### src/rtl/morse_pkg.sv
// morse_pkg: shared FSM states, ASCII constants and symbol limit for the Morse decoder
package morse_pkg;
  typedef enum logic [2:0] {S_IDLE, S_PRESS, S_GAP, S_EMIT, S_SPACE} state_e;
  localparam logic [7:0] ASCII_QMARK = 8'h3F;
  localparam logic [7:0] ASCII_SPACE = 8'h20;
  localparam logic [2:0] SYM_MAX = 3'd5;
endpackage

### src/rtl/morse_lut.sv
// morse_lut: maps {symbol count, symbols} (bit i = symbol i, 1 = dash) to ITU A-Z/0-9 ASCII
module morse_lut (
  input  logic [2:0] len,
  input  logic [4:0] bits,
  output logic [7:0] ascii,
  output logic       hit
);
  always_comb begin
    ascii = 8'h00;
    case ({len, bits})
      {3'd2, 5'b00010}: ascii = "A";
      {3'd4, 5'b00001}: ascii = "B";
      {3'd4, 5'b00101}: ascii = "C";
      {3'd3, 5'b00001}: ascii = "D";
      {3'd1, 5'b00000}: ascii = "E";
      {3'd4, 5'b00100}: ascii = "F";
      {3'd3, 5'b00011}: ascii = "G";
      {3'd4, 5'b00000}: ascii = "H";
      {3'd2, 5'b00000}: ascii = "I";
      {3'd4, 5'b01110}: ascii = "J";
      {3'd3, 5'b00101}: ascii = "K";
      {3'd4, 5'b00010}: ascii = "L";
      {3'd2, 5'b00011}: ascii = "M";
      {3'd2, 5'b00001}: ascii = "N";
      {3'd3, 5'b00111}: ascii = "O";
      {3'd4, 5'b00110}: ascii = "P";
      {3'd4, 5'b01011}: ascii = "Q";
      {3'd3, 5'b00010}: ascii = "R";
      {3'd3, 5'b00000}: ascii = "S";
      {3'd1, 5'b00001}: ascii = "T";
      {3'd3, 5'b00100}: ascii = "U";
      {3'd4, 5'b01000}: ascii = "V";
      {3'd3, 5'b00110}: ascii = "W";
      {3'd4, 5'b01001}: ascii = "X";
      {3'd4, 5'b01101}: ascii = "Y";
      {3'd4, 5'b00011}: ascii = "Z";
      {3'd5, 5'b11111}: ascii = "0";
      {3'd5, 5'b11110}: ascii = "1";
      {3'd5, 5'b11100}: ascii = "2";
      {3'd5, 5'b11000}: ascii = "3";
      {3'd5, 5'b10000}: ascii = "4";
      {3'd5, 5'b00000}: ascii = "5";
      {3'd5, 5'b00001}: ascii = "6";
      {3'd5, 5'b00011}: ascii = "7";
      {3'd5, 5'b00111}: ascii = "8";
      {3'd5, 5'b01111}: ascii = "9";
      default:          ascii = 8'h00;
    endcase
    hit = ascii != 8'h00;
  end
endmodule

### src/rtl/morse_decoder.sv
// morse_decoder: times button presses/releases in ms ticks and emits decoded ASCII characters
module morse_decoder
  import morse_pkg::*;
#(
  parameter int PRESCALE      = 27000,
  parameter int DOT_MAX_MS    = 200,
  parameter int LETTER_GAP_MS = 600,
  parameter int WORD_GAP_MS   = 1400
) (
  input  logic       clk,
  input  logic       rst_n,
  input  logic       btn,
  output logic       char_valid,
  output logic [7:0] char_code,
  output logic       char_err
);
  localparam int PW = $clog2(PRESCALE + 1);
  state_e        state_q, state_d;
  logic [PW-1:0] pre_q, pre_d;
  logic [10:0]   ms_q, ms_d;
  logic [2:0]    sym_len_q, sym_len_d;
  logic [4:0]    sym_bits_q, sym_bits_d;
  logic          ovf_q, ovf_d, armed_q, armed_d;
  logic          valid_q, valid_d, err_q, err_d;
  logic [7:0]    code_q, code_d;
  logic [7:0]    lut_ascii;
  logic          lut_hit, tick;
  morse_lut u_lut (
    .len   (sym_len_q),
    .bits  (sym_bits_q),
    .ascii (lut_ascii),
    .hit   (lut_hit)
  );
  always_comb begin
    tick       = pre_q == PW'(PRESCALE - 1);
    pre_d      = tick ? '0 : pre_q + 1'b1;
    ms_d       = (tick && ms_q != 11'h7FF) ? ms_q + 11'd1 : ms_q;
    state_d    = state_q;
    sym_len_d  = sym_len_q;
    sym_bits_d = sym_bits_q;
    ovf_d      = ovf_q;
    armed_d    = armed_q;
    valid_d    = 1'b0;
    code_d     = code_q;
    err_d      = err_q;
    case (state_q)
      S_IDLE: state_d = btn ? S_PRESS :
                        (armed_q && ms_d >= 11'(WORD_GAP_MS - LETTER_GAP_MS)) ? S_SPACE : S_IDLE;
      S_PRESS: if (!btn) begin
        // a zero-length press is a glitch and leaves the letter untouched
        state_d = (ms_q != 11'd0 || sym_len_q != 3'd0) ? S_GAP : S_IDLE;
        if (ms_q != 11'd0) begin
          if (sym_len_q == SYM_MAX) ovf_d = 1'b1;
          else begin
            sym_bits_d[sym_len_q] = ms_q >= 11'(DOT_MAX_MS);
            sym_len_d             = sym_len_q + 3'd1;
          end
        end
      end
      S_GAP: state_d = ms_d >= 11'(LETTER_GAP_MS) ? S_EMIT : btn ? S_PRESS : S_GAP;
      S_EMIT: begin
        valid_d    = 1'b1;
        code_d     = (lut_hit && !ovf_q) ? lut_ascii : ASCII_QMARK;
        err_d      = !(lut_hit && !ovf_q);
        sym_len_d  = 3'd0;
        sym_bits_d = 5'd0;
        ovf_d      = 1'b0;
        armed_d    = 1'b1;
        state_d    = S_IDLE;
      end
      S_SPACE: begin
        valid_d = 1'b1;
        code_d  = ASCII_SPACE;
        err_d   = 1'b0;
        armed_d = 1'b0;
        state_d = S_IDLE;
      end
      default: state_d = S_IDLE;
    endcase
    if (state_d != state_q) begin
      pre_d = '0;
      ms_d  = 11'd0;
    end
  end
  always_ff @(posedge clk) begin
    if (!rst_n) begin
      state_q    <= S_IDLE;
      pre_q      <= '0;
      ms_q       <= 11'd0;
      sym_len_q  <= 3'd0;
      sym_bits_q <= 5'd0;
      ovf_q      <= 1'b0;
      armed_q    <= 1'b0;
      valid_q    <= 1'b0;
      code_q     <= 8'h00;
      err_q      <= 1'b0;
    end else begin
      state_q    <= state_d;
      pre_q      <= pre_d;
      ms_q       <= ms_d;
      sym_len_q  <= sym_len_d;
      sym_bits_q <= sym_bits_d;
      ovf_q      <= ovf_d;
      armed_q    <= armed_d;
      valid_q    <= valid_d;
      code_q     <= code_d;
      err_q      <= err_d;
    end
  end
  assign char_valid = valid_q;
  assign char_code  = code_q;
  assign char_err   = err_q;
endmodule

### config.mk
export PLATFORM = ihp-sg13g2
export DESIGN_NAME = morse_decoder
export DESIGN_NICKNAME = d
export VERILOG_FILES = /design/src/rtl/morse_pkg.sv /design/src/rtl/morse_lut.sv /design/src/rtl/morse_decoder.sv
export SDC_FILE = /design/constraint.sdc
export NUM_CORES = 1
export LEC_CHECK = 0
export BUFFER_PORTS_ARGS = -buffer_cell sg13g2_buf_4
export CAP_MARGIN = 20
export CELL_PAD_IN_SITES_DETAIL_PLACEMENT = 0
export CELL_PAD_IN_SITES_GLOBAL_PLACEMENT = 1
export CORE_MARGIN = 18
export CORE_UTILIZATION = 29
export DETAILED_ROUTE_END_ITERATION = 10
export GPL_TIMING_DRIVEN = 1
export PLACE_DENSITY_LB_ADDON = 0.1
export SLEW_MARGIN = 20
export SYNTH_ARGS = -nofsm -noshare
export SYNTH_HDL_FRONTEND = slang
export SYNTH_SLANG_ARGS = --single-unit
export TNS_END_PERCENT = 50
### constraint.sdc
create_clock -name clk -period 1.7 [get_ports clk]
set_input_delay 0.51 -clock clk [delete_from_list [all_inputs] [get_ports clk]]
set_output_delay 0.51 -clock clk [all_outputs]
set_load 0.005 [all_outputs]
### ihp-sg13g2_excerpts/config.mk
# Excerpt of ihp-sg13g2/config.mk
# The design's config.mk overrides what is set with ?=.
export DONT_USE_CELLS += \
sg13g2_lgcp_1 \
sg13g2_sighold \
sg13g2_slgcp_1 \
sg13g2_dfrbp_2
export IO_PLACER_V ?= Metal2
export IO_PLACER_H ?= Metal3
export MIN_ROUTING_LAYER    ?= Metal2
export MAX_ROUTING_LAYER    ?= Metal5
### ihp-sg13g2_excerpts/tech.lef
# Excerpt of ihp-sg13g2/lef/sg13g2_tech.lef
LAYER Metal1
  TYPE ROUTING ;
  DIRECTION HORIZONTAL ;
  PITCH 0.42 ;
  WIDTH 0.16 ;
END Metal1
LAYER Metal2
  TYPE ROUTING ;
  DIRECTION VERTICAL ;
  PITCH 0.48 ;
  WIDTH 0.20 ;
END Metal2
LAYER Metal3
  TYPE ROUTING ;
  DIRECTION HORIZONTAL ;
  PITCH 0.42 ;
  WIDTH 0.20 ;
END Metal3
LAYER Metal4
  TYPE ROUTING ;
  DIRECTION VERTICAL ;
  PITCH 0.48 ;
  WIDTH 0.20 ;
END Metal4
LAYER Metal5
  TYPE ROUTING ;
  DIRECTION HORIZONTAL ;
  PITCH 0.42 ;
  WIDTH 0.20 ;
END Metal5
# Excerpt of ihp-sg13g2/lef/sg13g2_stdcell.lef
SITE CoreSite
  CLASS CORE ;
  SIZE 0.48 BY 3.78 ;
END CoreSite
### ihp-sg13g2_excerpts/setRC.tcl
# Excerpt of ihp-sg13g2/setRC.tcl
# kohm/um and pF/um, for estimates until the routed wires are extracted.
set_layer_rc -layer Metal2 -resistance 2.53519E-03 -capacitance 1.69121E-04
set_layer_rc -layer Metal3 -resistance 1.54329E-03 -capacitance 1.82832E-04
set_layer_rc -layer Metal4 -resistance 6.31424E-04 -capacitance 1.66454E-04
set_layer_rc -layer Metal5 -resistance 6.84051E-04 -capacitance 8.57431E-05
set_wire_rc -signal -resistance 2.07259E-03 -capacitance 1.73072E-04
set_wire_rc -clock -resistance 2.48603E-03 -capacitance 1.44812E-04
### ihp-sg13g2_excerpts/cells.lib
/* Excerpt of the cell library that the flow read, with its values unchanged. It holds, for a
   selection of cell families, the type with the most instances after synthesis of run 1. Some cells
   of the worst setup path after synthesis of run 1 are included. Some of that path's arcs have
   their delay table, with only the index points near the path's slews and loads. Everything else is
   left out. */
/* ihp-sg13g2/lib/sg13g2_stdcell_typ_1p20V_25C.lib */
library (sg13g2_stdcell_typ_1p20V_25C) {
  delay_model : table_lookup;
  capacitive_load_unit (1,pf);
  leakage_power_unit : "1pW";
  time_unit : "1ns";
  voltage_unit : "1V";
  nom_temperature : 25;
  nom_voltage : 1.2;
  operating_conditions (sg13g2_stdcell_typ_1p20V_25C) {
    process : 1;
    temperature : 25;
    voltage : 1.2;
  }
  lu_table_template (TIMING_DELAY_7x7ds1) {
    variable_1 : input_net_transition;
    variable_2 : total_output_net_capacitance;
  }
  cell (sg13g2_a21oi_1) {
    area : 9.072;
    cell_leakage_power : 114.477;
    pin (Y) {
      direction : "output";
      function : "!((A1*A2)+B1)";
      max_capacitance : 0.3;
    }
    pin (A1) {
      direction : "input";
      capacitance : 0.00301392;
    }
    pin (A2) {
      direction : "input";
      capacitance : 0.00304949;
    }
    pin (B1) {
      direction : "input";
      capacitance : 0.00287829;
    }
  }
  cell (sg13g2_and2_2) {
    area : 10.8864;
    pin (X) {
      direction : "output";
      function : "(A*B)";
      max_capacitance : 0.6;
      timing () {
        related_pin : "B";
        timing_sense : positive_unate;
        timing_type : combinational;
        cell_rise (TIMING_DELAY_7x7ds1) {
          index_1 ("0.0966, 0.174");
          index_2 ("0.001, 0.0468, 0.078");
          values ( \
            "0.119986, 0.198528, 0.24261", \
            "0.144608, 0.224905, 0.269037" \
          );
        }
      }
    }
    pin (A) {
      direction : "input";
      capacitance : 0.00253864;
    }
    pin (B) {
      direction : "input";
      capacitance : 0.00255322;
    }
  }
  cell (sg13g2_dfrbpq_1) {
    area : 48.9888;
    cell_leakage_power : 510.516;
    pin (Q) {
      direction : "output";
      function : "IQ";
      max_capacitance : 0.3;
      timing () {
        related_pin : "CLK";
        timing_sense : non_unate;
        timing_type : rising_edge;
        cell_rise (TIMING_DELAY_7x7ds1) {
          index_1 ("0.0186, 0.0966");
          index_2 ("0.001, 0.0234");
          values ( \
            "0.156312, 0.221556", \
            "0.193883, 0.259702" \
          );
        }
      }
    }
    pin (CLK) {
      direction : "input";
      capacitance : 0.00276968;
    }
    pin (D) {
      direction : "input";
      capacitance : 0.00141962;
    }
    pin (RESET_B) {
      direction : "input";
      capacitance : 0.00508666;
    }
    ff (IQ,IQN) {
      clear : "RESET_B'";
      clocked_on : "CLK";
      next_state : "D";
    }
  }
  cell (sg13g2_nand2_1) {
    area : 7.2576;
    cell_leakage_power : 81.2456;
    pin (Y) {
      direction : "output";
      function : "!(A*B)";
      max_capacitance : 0.3;
    }
    pin (A) {
      direction : "input";
      capacitance : 0.00288593;
    }
    pin (B) {
      direction : "input";
      capacitance : 0.00297812;
    }
  }
  cell (sg13g2_nand4_1) {
    area : 10.8864;
    pin (Y) {
      direction : "output";
      function : "!(A*B*C*D)";
      max_capacitance : 0.3;
      timing () {
        related_pin : "B";
        timing_sense : negative_unate;
        timing_type : combinational;
        cell_fall (TIMING_DELAY_7x7ds1) {
          index_1 ("0.0186, 0.0966");
          index_2 ("0.001, 0.0234");
          values ( \
            "0.0712232, 0.249198", \
            "0.0971045, 0.281225" \
          );
        }
      }
    }
    pin (A) {
      direction : "input";
      capacitance : 0.00287103;
    }
    pin (B) {
      direction : "input";
      capacitance : 0.00301034;
    }
    pin (C) {
      direction : "input";
      capacitance : 0.00302907;
    }
    pin (D) {
      direction : "input";
      capacitance : 0.00299934;
    }
  }
  cell (sg13g2_nor2_1) {
    area : 7.2576;
    cell_leakage_power : 82.9235;
    pin (Y) {
      direction : "output";
      function : "!(A+B)";
      max_capacitance : 0.3;
    }
    pin (A) {
      direction : "input";
      capacitance : 0.00304068;
    }
    pin (B) {
      direction : "input";
      capacitance : 0.00291906;
    }
  }
  cell (sg13g2_nor4_2) {
    area : 21.7728;
    pin (Y) {
      direction : "output";
      function : "!(A+B+C+D)";
      max_capacitance : 0.6;
      timing () {
        related_pin : "C";
        timing_sense : negative_unate;
        timing_type : combinational;
        cell_rise (TIMING_DELAY_7x7ds1) {
          index_1 ("0.0186, 0.0966");
          index_2 ("0.001, 0.0468");
          values ( \
            "0.0914896, 0.366506", \
            "0.115165, 0.392629" \
          );
        }
      }
    }
    pin (A) {
      direction : "input";
      capacitance : 0.00575888;
    }
    pin (B) {
      direction : "input";
      capacitance : 0.00571716;
    }
    pin (C) {
      direction : "input";
      capacitance : 0.00567206;
    }
    pin (D) {
      direction : "input";
      capacitance : 0.00553397;
    }
  }
  cell (sg13g2_o21ai_1) {
    area : 9.072;
    cell_leakage_power : 126.64;
    pin (Y) {
      direction : "output";
      function : "!((A1+A2)*B1)";
      max_capacitance : 0.3;
      timing () {
        related_pin : "A1";
        timing_sense : negative_unate;
        timing_type : combinational;
        cell_fall (TIMING_DELAY_7x7ds1) {
          index_1 ("0.0186, 0.0966");
          index_2 ("0.001, 0.0234, 0.039");
          values ( \
            "0.0463427, 0.141384, 0.206096", \
            "0.0732122, 0.176555, 0.241735" \
          );
        }
      }
    }
    pin (A1) {
      direction : "input";
      capacitance : 0.00337155;
    }
    pin (A2) {
      direction : "input";
      capacitance : 0.0033406;
    }
    pin (B1) {
      direction : "input";
      capacitance : 0.00320963;
    }
  }
}
**The excerpt's cells in the synthesized netlist of run 1**

Instances and area:

| cell | number | total area (um^2) |
|---|---|---|
| nor2_1 | 51 | 370.1 |
| dfrbpq_1 | 48 | 2351.5 |
| nand2_1 | 36 | 261.3 |
| o21ai_1 | 35 | 317.5 |
| a21oi_1 | 25 | 226.8 |
| nand4_1 | 18 | 196.0 |
| nor4_2 | 1 | 21.8 |
| and2_2 | 1 | 10.9 |
| types not in the excerpt (28) | 220 | 2324.0 |
| all cells | 435 | 6079.8 |

**Worst setup path after synthesis of run 1, arc by arc**

OpenSTA, ideal clock, no wires.

- Kind: flip-flop to flip-flop
- Launch clock arrival: 0.0000 ns

Arc by arc:

| cell | arc | edges | slew at the input (ns) | load capacitance (pF) | cell delay (ns) | output arrival (ns) |
|---|---|---|---|---|---|---|
| dfrbpq_1 | CLK->Q | rise->rise | 0.0000 | 0.0087 | 0.1698 | 0.1698 |
| buf_8 | A->X | rise->rise | 0.0467 | 0.0206 | 0.0772 | 0.2470 |
| nand4_1 | B->Y | rise->fall | 0.0251 | 0.0168 | 0.1991 | 0.4461 |
| or3_1 | C->X | fall->fall | 0.2181 | 0.0056 | 0.1903 | 0.6364 |
| nor4_2 | C->Y | fall->rise | 0.0462 | 0.0088 | 0.1465 | 0.7830 |
| and2_2 | B->X | rise->rise | 0.1432 | 0.0121 | 0.1542 | 0.9371 |
| o21ai_1 | A1->Y | rise->fall | 0.0458 | 0.0093 | 0.0920 | 1.0291 |
| o21ai_1 | A2->Y | fall->rise | 0.0754 | 0.0176 | 0.2004 | 1.2295 |
| buf_8 | A->X | rise->rise | 0.2090 | 0.0542 | 0.1483 | 1.3778 |
| a221oi_1 | C1->Y | rise->fall | 0.0477 | 0.0014 | 0.0357 | 1.4134 |

- Arrival: 1.4134 ns
- Data required time: 1.5607 ns
- Slack: 0.1472 ns

==> impl_metrics.tcl, run 1 <==
set metrics [dict create \
    final_area_sq_um 7090 \
    r2r_cells 9 \
    gp_congestion 0.436 \
    maxCapViolations 0 \
    ys_top_cells_by_area "dfrbpq_1, nor2_1, o21ai_1, nand2_1, nand3_1" \
    port_buffers 11 \
    first_pass_iters 4 \
    critPathMaxFanout 8 \
    path_class "flop to flop" \
    drv_fanout 0 \
    ios 13 \
    avgSynthCellArea_sq_um 14.0 \
    seq_area_frac_synth_pct 38.7 \
    synth_cell_types 36 \
    synthDominantCellAreaShare_pct 38.7 \
    drive_gt1_share_pct 9.80 \
    cts_buffers 9 \
    clk_path_buf_depth 2 \
    ctsHtreeMaxLevel 3 \
    clk_latency_ns 0.17 \
    fillers 1419 \
    vias 3190 \
    clk_pin_slew_ns 0.03 \
    top_usage_layer "Metal2" \
    clockRootBuffer "buf_8" \
    cp.arrival_ns 1.63 \
    nWellTaps 0 \
    grt_use_metal4_pct 0 \
    cts_num_sinks 48 \
    area_growth_pct 16.6 \
    grt_pass1_vias 3165 \
    outcome "completed" \
    powerDensity_nw_per_um2 324 \
    hp-start "char_code[6]$_SDFFE_PN0P_" \
    viasPerCell 5.90 \
    rows 38 \
    crit_path_start "pre_q[13]$_SDFF_PP0_" \
    min_delay_path_depth 2 \
    post-route-util_pct 34.1 \
    antenna_found_initial 0 \
    reg2reg_from "pre_q[13]$_SDFF_PP0_" \
    p_leak_uw 0.869 \
    worstPathRequired_ns 1.74 \
    ys.warnings.count 1 \
    hpwl_mm 10.4 \
    min_path_type "flop to flop" \
    grt_start_max_net_pins 9 \
    hold_viol 0 \
    drt_iter0_drc 171 \
    ir_worst_vdd_v 0.00332 \
    end_kind "flop" \
    finalCritPeriodShare_pct 93.3 \
    start_kind "flop" \
    yosysTopAreaCell "dfrbpq_1" \
    skew_ns 0.00314 \
    grt_use_metal3_pct 7.31 \
    start_util_pct 29.3 \
    cts_tree "done" \
    n_antenna_cell 0 \
    wl_per_cell_um 23.9 \
    use_metal2_pct 15.6 \
    slew_headroom_pct 86.3 \
    period_needed_ns 1.59 \
    nets 546 \
    setup_viol 0 \
    core-area_sq_um 20800 \
    max_freq_ghz 0.630 \
    grt-ovfl-total 0 \
    grt_pass1_wl_mm 20.8 \
    syn_area_sq_um 6080 \
    ff2ff_setup_slack_ns 0.11 \
    cts_hold_buf 0 \
    ant_nets 0 \
    synth-seq-cells 48 \
    postSynthCellCount 435 \
    drt_wl_total_mm 12.9 \
    min_to "char_code[6]$_SDFFE_PN0P_" \
    tightest_slew_ns 0.344 \
    drc 0 \
    track_usage_pct 5.47 \
    r2r-end "pre_q[12]$_SDFF_PP0_" \
    chipWidth_um 181 \
    synth_ff_type "dfrbpq_1" \
    placed_area_sq_um 6820 \
    dieArea_sq_um 32700 \
    drv_slew 0 \
    fp.dieH_um 181 \
]
-- logic make-up after synthesis --
logic type             count (synthesis)  share of synthesized area (%)
other                                  2                          0.239
multiplexers                           4                           1.25
buffers and inverters                 50                           6.89
flip-flops                            48                           38.7
AO/OA/AOI/OAI                         78                           12.8
AND/OR/NAND/NOR                      232                           35.2
XOR/XNOR                              21                           5.01
-- critical path, cell delays in order, from the launching register on --
cell and delay (ns):
dfrbpq_1 0.21, nor2b_1 0.11, and4_2 0.22, nand4_1 0.15, mux2_2 0.19, a221oi_1 0.17, o21ai_1 0.10, buf_4 0.11
buf_2 0.11, nor3_2 0.09
-- worst max-delay path by stage --
stage	end	slack (ns)	cells past startpoint
after floorplan	ms_q[10]$_SDFF_PP0_	0.15	9
after global placement	ms_q[6]$_SDFF_PP0_	0.01	10
after detailed placement	ms_q[6]$_SDFF_PP0_	-0.02	10
after CTS	pre_q[14]$_SDFF_PP0_	0.01	9
after global routing	pre_q[12]$_SDFF_PP0_	-0.0002	10
final	pre_q[12]$_SDFF_PP0_	0.11	9
-- stage by stage --
stage | hold slack [ns] | cells | setup TNS [ns] | power [uW] | setup WS (ns)
finish | 0.298 | 541 | 0 | 2300 | 0.113
floorplan | 0.274 | 482 | 0 | 1610 | 0.147
detailed placement | 0.298 | 528 | -0.0787 | 1620 | -0.0207
CTS | 0.307 | 537 | 0 | 2330 | 0.0123
global placement | 0.290 | 528 | 0 | 1620 | 0.0147
global route | 0.326 | 541 | -0.000170 | 2380 | -0.000170
-- synthesized netlist by cell type (6+ instances only) --
cell	instances
a22oi_1	6
nand2_1	36
nor3_1	17
and2_1	16
xor2_1	9
a221oi_1	8
nor2b_1	18
dfrbpq_1	48
o21ai_1	35
nand3_1	26
nor4_1	7
nor2_1	51
inv_1	16
nand4_1	18
and3_1	6
buf_1	25
nand2b_1	11
nor3_2	9
xnor2_1	12
a21oi_1	25
-- routing by layer --
layer   wire length [um]  vias up
Metal1                 -     1704
Metal3              4850       42
Metal5                 0        -
Metal4               263        0
Metal2              7830     1444
-- where the power goes --
group	switching, uW	internal [uW]
sequential	2.69	1540
combinational	43.3	21.9
clock	302	390
-- area by class of cell --
class / count / area (sq um) / area share, %
clock buffers: 9 / 212 / 3.00
inverters: 16 / 87.1 / 1.23
multi-input cells: 335 / 3320 / 46.8
flip-flops and latches: 48 / 2350 / 33.2
tie cells: 49 / 356 / 5.02
repair buffers: 84 / 762 / 10.8
-- cells in the final DEF, fill, tap and decap left out, types with 6 or more instances in the layout --
| cell | instances |
|---|---|
| a21oi_1 | 25 |
| a221oi_1 | 8 |
| a22oi_1 | 6 |
| and2_1 | 16 |
| and3_1 | 6 |
| buf_1 | 60 |
| buf_2 | 9 |
| buf_4 | 12 |
| buf_8 | 12 |
| dfrbpq_1 | 48 |
| inv_1 | 16 |
| nand2_1 | 36 |
| nand2b_1 | 11 |
| nand3_1 | 26 |
| nand4_1 | 18 |
| nor2_1 | 51 |
| nor2b_1 | 17 |
| nor3_1 | 16 |
| nor3_2 | 10 |
| nor4_1 | 6 |
| o21ai_1 | 35 |
| tiehi | 48 |
| xnor2_1 | 12 |
| xor2_1 | 9 |
-- timing repair --
item / in CTS / in global routing
endpoints found under the hold margin: 0 / 0
setup buffers: 0 / 4
setup endpoints to repair: 0 / 11
gates resized for setup: 0 / 6
-- sequential cells by signal (all words and copies together) (netlist names), 3 cells and up --
register / cells
sym_len_q: 3
sym_bits_q: 5
pre_q: 15
ms_q: 11
char_code: 7
state_q: 3
Power figures use the tool's default switching activity.
==> run 2: changes to the inputs <==
==> constraint.sdc (replaced) <==
create_clock -name clk -period 1.5 [get_ports clk]
set_input_delay 0.45 -clock clk [delete_from_list [all_inputs] [get_ports clk]]
set_output_delay 0.45 -clock clk [all_outputs]
set_load 0.005 [all_outputs]
==> impl_metrics.tcl, run 2 (synthesis results as in run 1) <==
set metrics [dict create \
    outcome "finished with violations" \
    violations "setup timing" \
    antenna_found_initial 0 \
    ctsHtreeMaxLevel 3 \
    start_util_pct 29.3 \
    area_growth_pct 28.7 \
    drv_slew 0 \
    ir_worst_vdd_v 0.00380 \
    max_freq_ghz 0.642 \
    fillers 1403 \
    nWellTaps 0 \
    hold_viol 0 \
    n_antenna_cell 0 \
    rows 38 \
    cts_buffers 9 \
    drc 0 \
    clockRootBuffer "buf_8" \
    port_buffers 11 \
    grt-ovfl-total 0 \
    grt_start_max_net_pins 9 \
    grt_pass1_vias 3523 \
    min_path_type "flop to flop" \
    setup_ws_ns -0.0572 \
    regMostFlops "pre_q" \
    tightest_slew_ns 0.241 \
    p_leak_uw 0.827 \
    gp_congestion 0.468 \
    largest_reg_flops 15 \
    start_kind "flop" \
    chipWidth_um 181 \
    first_pass_iters 4 \
    critPathMaxFanout 8 \
    ant_nets 0 \
    core-area_sq_um 20800 \
    drt_wl_total_mm 13.6 \
    slew_headroom_pct 90.4 \
    hpwl_mm 10.8 \
    post-place-cells 578 \
    period_needed_ns 1.56 \
    pre_cts_slack_ns -0.148 \
    drive_gt1_share_pct 15.8 \
    worstPathRequired_ns 1.56 \
    fp.dieH_um 181 \
    setup_viol 22 \
    dieArea_sq_um 32700 \
    clk_pin_slew_ns 0.03 \
    grt_pass1_wl_mm 21.8 \
    viasPerCell 5.61 \
    cts_num_sinks 48 \
    ios 13 \
    track_usage_pct 5.75 \
    end_kind "flop" \
    powerDensity_nw_per_um2 334 \
    whs_ns 0.296 \
    maxCapViolations 0 \
    vias 3410 \
    nets 613 \
    path_class "flop to flop" \
    skew_ns 0.00267 \
    clk_latency_ns 0.17 \
    most-common-layout-cells "buf_1, tiehi, nor2_1" \
    cts_tree "done" \
    wl_per_cell_um 22.4 \
    final_common_cell "buf_1" \
    drt_iter0_drc 153 \
    cp.arrival_ns 1.61 \
    clk_path_buf_depth 2 \
    drv_fanout 0 \
    grt_setup_unrepaired "true" \
    layout.cells.non_filler 608 \
    finalCritPeriodShare_pct 104 \
]
[run 2: cell count changes in the layout (fill, tap and decap cells not counted), moves of 4 or more]
cell,delta
nor3_1,-4
buf_1,+52
nor2_2,+5
buf_4,+4
nor2_1,-5
buf_8,+6
nor3_2,+4
buf_2,+5
dfrbpq_1,-10
dfrbpq_2,+10
[run 2: power breakdown]
| part | switching [uW] | internal, uW |
|---|---|---|
| clock | 325 | 441 |
| sequential | 3.16 | 1740 |
| combinational | 56.2 | 44.4 |
[run 2: cell type report]
class / count / area [sq um] / area share [%]
clock buffers: 9 / 212 / 2.71
inverters: 16 / 87.1 / 1.11
multi-input cells: 335 / 3420 / 43.7
flip-flops and latches: 48 / 2370 / 30.3
tie cells: 49 / 356 / 4.54
repair buffers: 151 / 1380 / 17.7
[run 2: what timing repair did]
| action | in CTS | in global routing |
|---|---|---|
| hold endpoints to repair | 0 | 0 |
| resized for setup | 23 | 22 |
| setup buffers | 20 | 8 |
| hold buffers | 0 | 0 |
| endpoints found under the setup margin | 29 | 38 |
| pin swaps | 22 | 28 |
[run 2: worst max-delay path, stage by stage (launching register included)]
cell and delay, ns:
dfrbpq_1 0.18, nand3_1 0.11, buf_8 0.11, or3_1 0.15
nor4_2 0.16, and2_2 0.15, o21ai_1 0.12, o21ai_1 0.20
buf_8 0.14, buf_8 0.08, nor3_2 0.03
[run 2: metal layers]
layer / share of wire (%) / global-route usage, % / wire length, um / vias up
Metal3: 45 / 9.48 / 6090 / 61
Metal4: 3.0 / 0.219 / 409 / 5
Metal2: 52 / 13.8 / 7040 / 1508
Metal1: - / - / - / 1836
Metal5: 0.36 / 0 / 49 / -
[run 2: path summary, 6_finish.rpt]
path | startpoint | to | slack, ns | depth (start not counted)
hold / removal | char_code[6]$_SDFFE_PN0P_ | char_code[6]$_SDFFE_PN0P_ | 0.30 | 2
hold reg to reg | char_code[6]$_SDFFE_PN0P_ | char_code[6]$_SDFFE_PN0P_ | 0.30 | 2
setup reg to reg | ms_q[0]$_SDFF_PP0_ | pre_q[10]$_SDFF_PP0_ | -0.06 | 10
setup / recovery | ms_q[0]$_SDFF_PP0_ | pre_q[10]$_SDFF_PP0_ | -0.06 | 10
[run 2: through the flow]
stage               area, sq um  util, %  power (uW)  TNS, ns
floorplan                  6420        -        1820   -0.278
global placement           7260     35.0        1840    -1.71
detailed placement         7260     35.0        1850    -2.18
CTS                        7710     37.1        2640  -0.0765
global route               7830     37.7        2700    -4.13
finish                     7830     37.7        2610   -0.978
==> run 3: changes to the inputs <==
--- a/config.mk
+++ b/config.mk
@@ -14,6 +14,7 @@
 export DETAILED_ROUTE_END_ITERATION = 10
 export GPL_TIMING_DRIVEN = 1
 export PLACE_DENSITY_LB_ADDON = 0.1
+export RECOVER_POWER = 50
 export SLEW_MARGIN = 20
 export SYNTH_ARGS = -nofsm -noshare
 export SYNTH_HDL_FRONTEND = slang
==> impl_metrics.tcl, run 3 (synthesis results as in run 1) <==
set metrics [dict create \
    outcome "finished with violations" \
    violations "setup timing" \
    regMostFlops "pre_q" \
    min_path_type "flop to flop" \
    largest_reg_flops 15 \
    chipWidth_um 181 \
    combPwrFrac_pct 3.8 \
    cts_hold_buf 0 \
    maxCapViolations 0 \
    cts_num_sinks 48 \
    post-place-cells 578 \
    clockRootBuffer "buf_8" \
    end_kind "flop" \
    setup_ws_ns -0.0570 \
    grt_setup_unrepaired "true" \
    drv_slew 0 \
    area_growth_pct 28.6 \
    clk_pin_slew_ns 0.03 \
    ant_nets 0 \
    track_usage_pct 5.75 \
    ios 13 \
    drt_iter0_drc 149 \
    drc 0 \
    antenna_found_initial 0 \
    pre_cts_slack_ns -0.148 \
    start_kind "flop" \
    vias 3419 \
    metal3RoutedLength_mm 6.09 \
    final_common_cell "buf_1" \
    cts_tree "done" \
    viasPerCell 5.62 \
    fp.dieH_um 181 \
    start_util_pct 29.3 \
    cp.arrival_ns 1.61 \
    ctsHtreeMaxLevel 3 \
    critPathMaxFanout 8 \
    power_switching_uw 382 \
    first_pass_iters 4 \
    ir_worst_vdd_v 0.00380 \
    drt-metal2-wl_mm 7.04 \
    grt_pass1_vias 3523 \
    intPower_uw 2230 \
    pwr-share-seq_pct 66.9 \
    wl_per_cell_um 22.3 \
    powerDensity_nw_per_um2 334 \
    path_class "flop to flop" \
    clk_path_buf_depth 2 \
    layout.cells.non_filler 608 \
    drv_fanout 0 \
    grt_start_max_net_pins 9 \
    placed_area_sq_um 7260 \
    grt-ovfl-total 0 \
    worstPathRequired_ns 1.56 \
    skew_ns 0.00267 \
    drive_gt1_share_pct 14.1 \
    slew_headroom_pct 90.4 \
    whs_ns 0.289 \
    dr_wl_metal4_um 406 \
    hold_viol 0 \
    switching_share_pct 14.6 \
    tightest_slew_ns 0.241 \
    final_area_sq_um 7820 \
    finalCritPeriodShare_pct 104 \
    dieArea_sq_um 32700 \
    rows 38 \
    cts_buffers 9 \
    n_antenna_cell 0 \
    drt_wl_total_mm 13.6 \
    max_freq_ghz 0.642 \
    nWellTaps 0 \
    grt_pass1_wl_mm 21.8 \
    port_buffers 11 \
    period_needed_ns 1.56 \
    p_clk_share_pct 29.3 \
    p_leak_uw 0.826 \
    most-common-layout-cells "buf_1, tiehi, nor2_1" \
    setup_viol 22 \
    core-area_sq_um 20800 \
    clk_latency_ns 0.17 \
    hpwl_mm 10.8 \
    nets 613 \
    gp_congestion 0.468 \
]
==> run 3: changes by cell type in the layout (fill, tap and decap cells not counted), sizes merged <==
cell,previous run,this run
buf,160,151
dlygate4sd2,0,9
==> run 3: power by group through the flow <==
stage / combinational, uW / clock (uW) / sequential (uW)
after floorplan: 57.7 / 0 / 1760
after global placement: 83.4 / 0 / 1760
after detailed placement: 83.7 / 0 / 1760
after CTS: 90.9 / 804 / 1750
after global routing: 111 / 846 / 1740
final: 99.7 / 765 / 1750
==> run 3: layout make-up <==
cell class / count / area (sq um)
Fill cell: 1404 / 12900
Multi-Input combinational cell: 335 / 3420
Tie cell: 49 / 356
Sequential cell: 48 / 2370
Inverter: 16 / 87.1
Clock buffer: 9 / 212
Timing Repair Buffer: 151 / 1380
==> run 3: per-layer routing <==
metal	part of all wire (%)	track usage, %	vias up
Metal1	-	-	1836
Metal3	45	9.48	69
Metal5	0.36	0	-
Metal2	52	13.8	1509
Metal4	3.0	0.219	5
==> run 3: repair_timing <==
action | CTS | global route
pin swaps | 22 | 28
endpoints found under the hold margin | 0 | 0
resized for setup | 23 | 22
setup buffers | 20 | 8
setup endpoints to repair | 29 | 38
==> run 3: per-stage QoR <==
stage / TNS [ns] / power, uW / util [%]
finish: -0.979 / 2610 / 37.7
global route: -4.13 / 2700 / 37.7
CTS: -0.0765 / 2640 / 37.1
detailed placement: -2.18 / 1850 / 35.0
global placement: -1.71 / 1840 / 35.0
floorplan: -0.278 / 1820 / -
==> run 3: worst paths after layout <==
| check | from | end | slack, ns | depth (start not counted) |
|---|---|---|---|---|
| max reg2reg | ms_q[0]$_SDFF_PP0_ | pre_q[10]$_SDFF_PP0_ | -0.06 | 10 |
| min reg2reg | char_code[6]$_SDFFE_PN0P_ | char_code[6]$_SDFFE_PN0P_ | 0.29 | 2 |
| min | char_code[6]$_SDFFE_PN0P_ | char_code[6]$_SDFFE_PN0P_ | 0.29 | 2 |
| max | ms_q[0]$_SDFF_PP0_ | pre_q[10]$_SDFF_PP0_ | -0.06 | 10 |
==> run 3: worst max-delay path: stages, from the launching register on <==
cell and delay, ns:
dfrbpq_1 0.18, nand3_1 0.11, buf_8 0.11, or3_1 0.15, nor4_2 0.16, and2_2 0.15
o21ai_1 0.12, o21ai_1 0.20, buf_8 0.14, buf_8 0.08, nor3_2 0.03
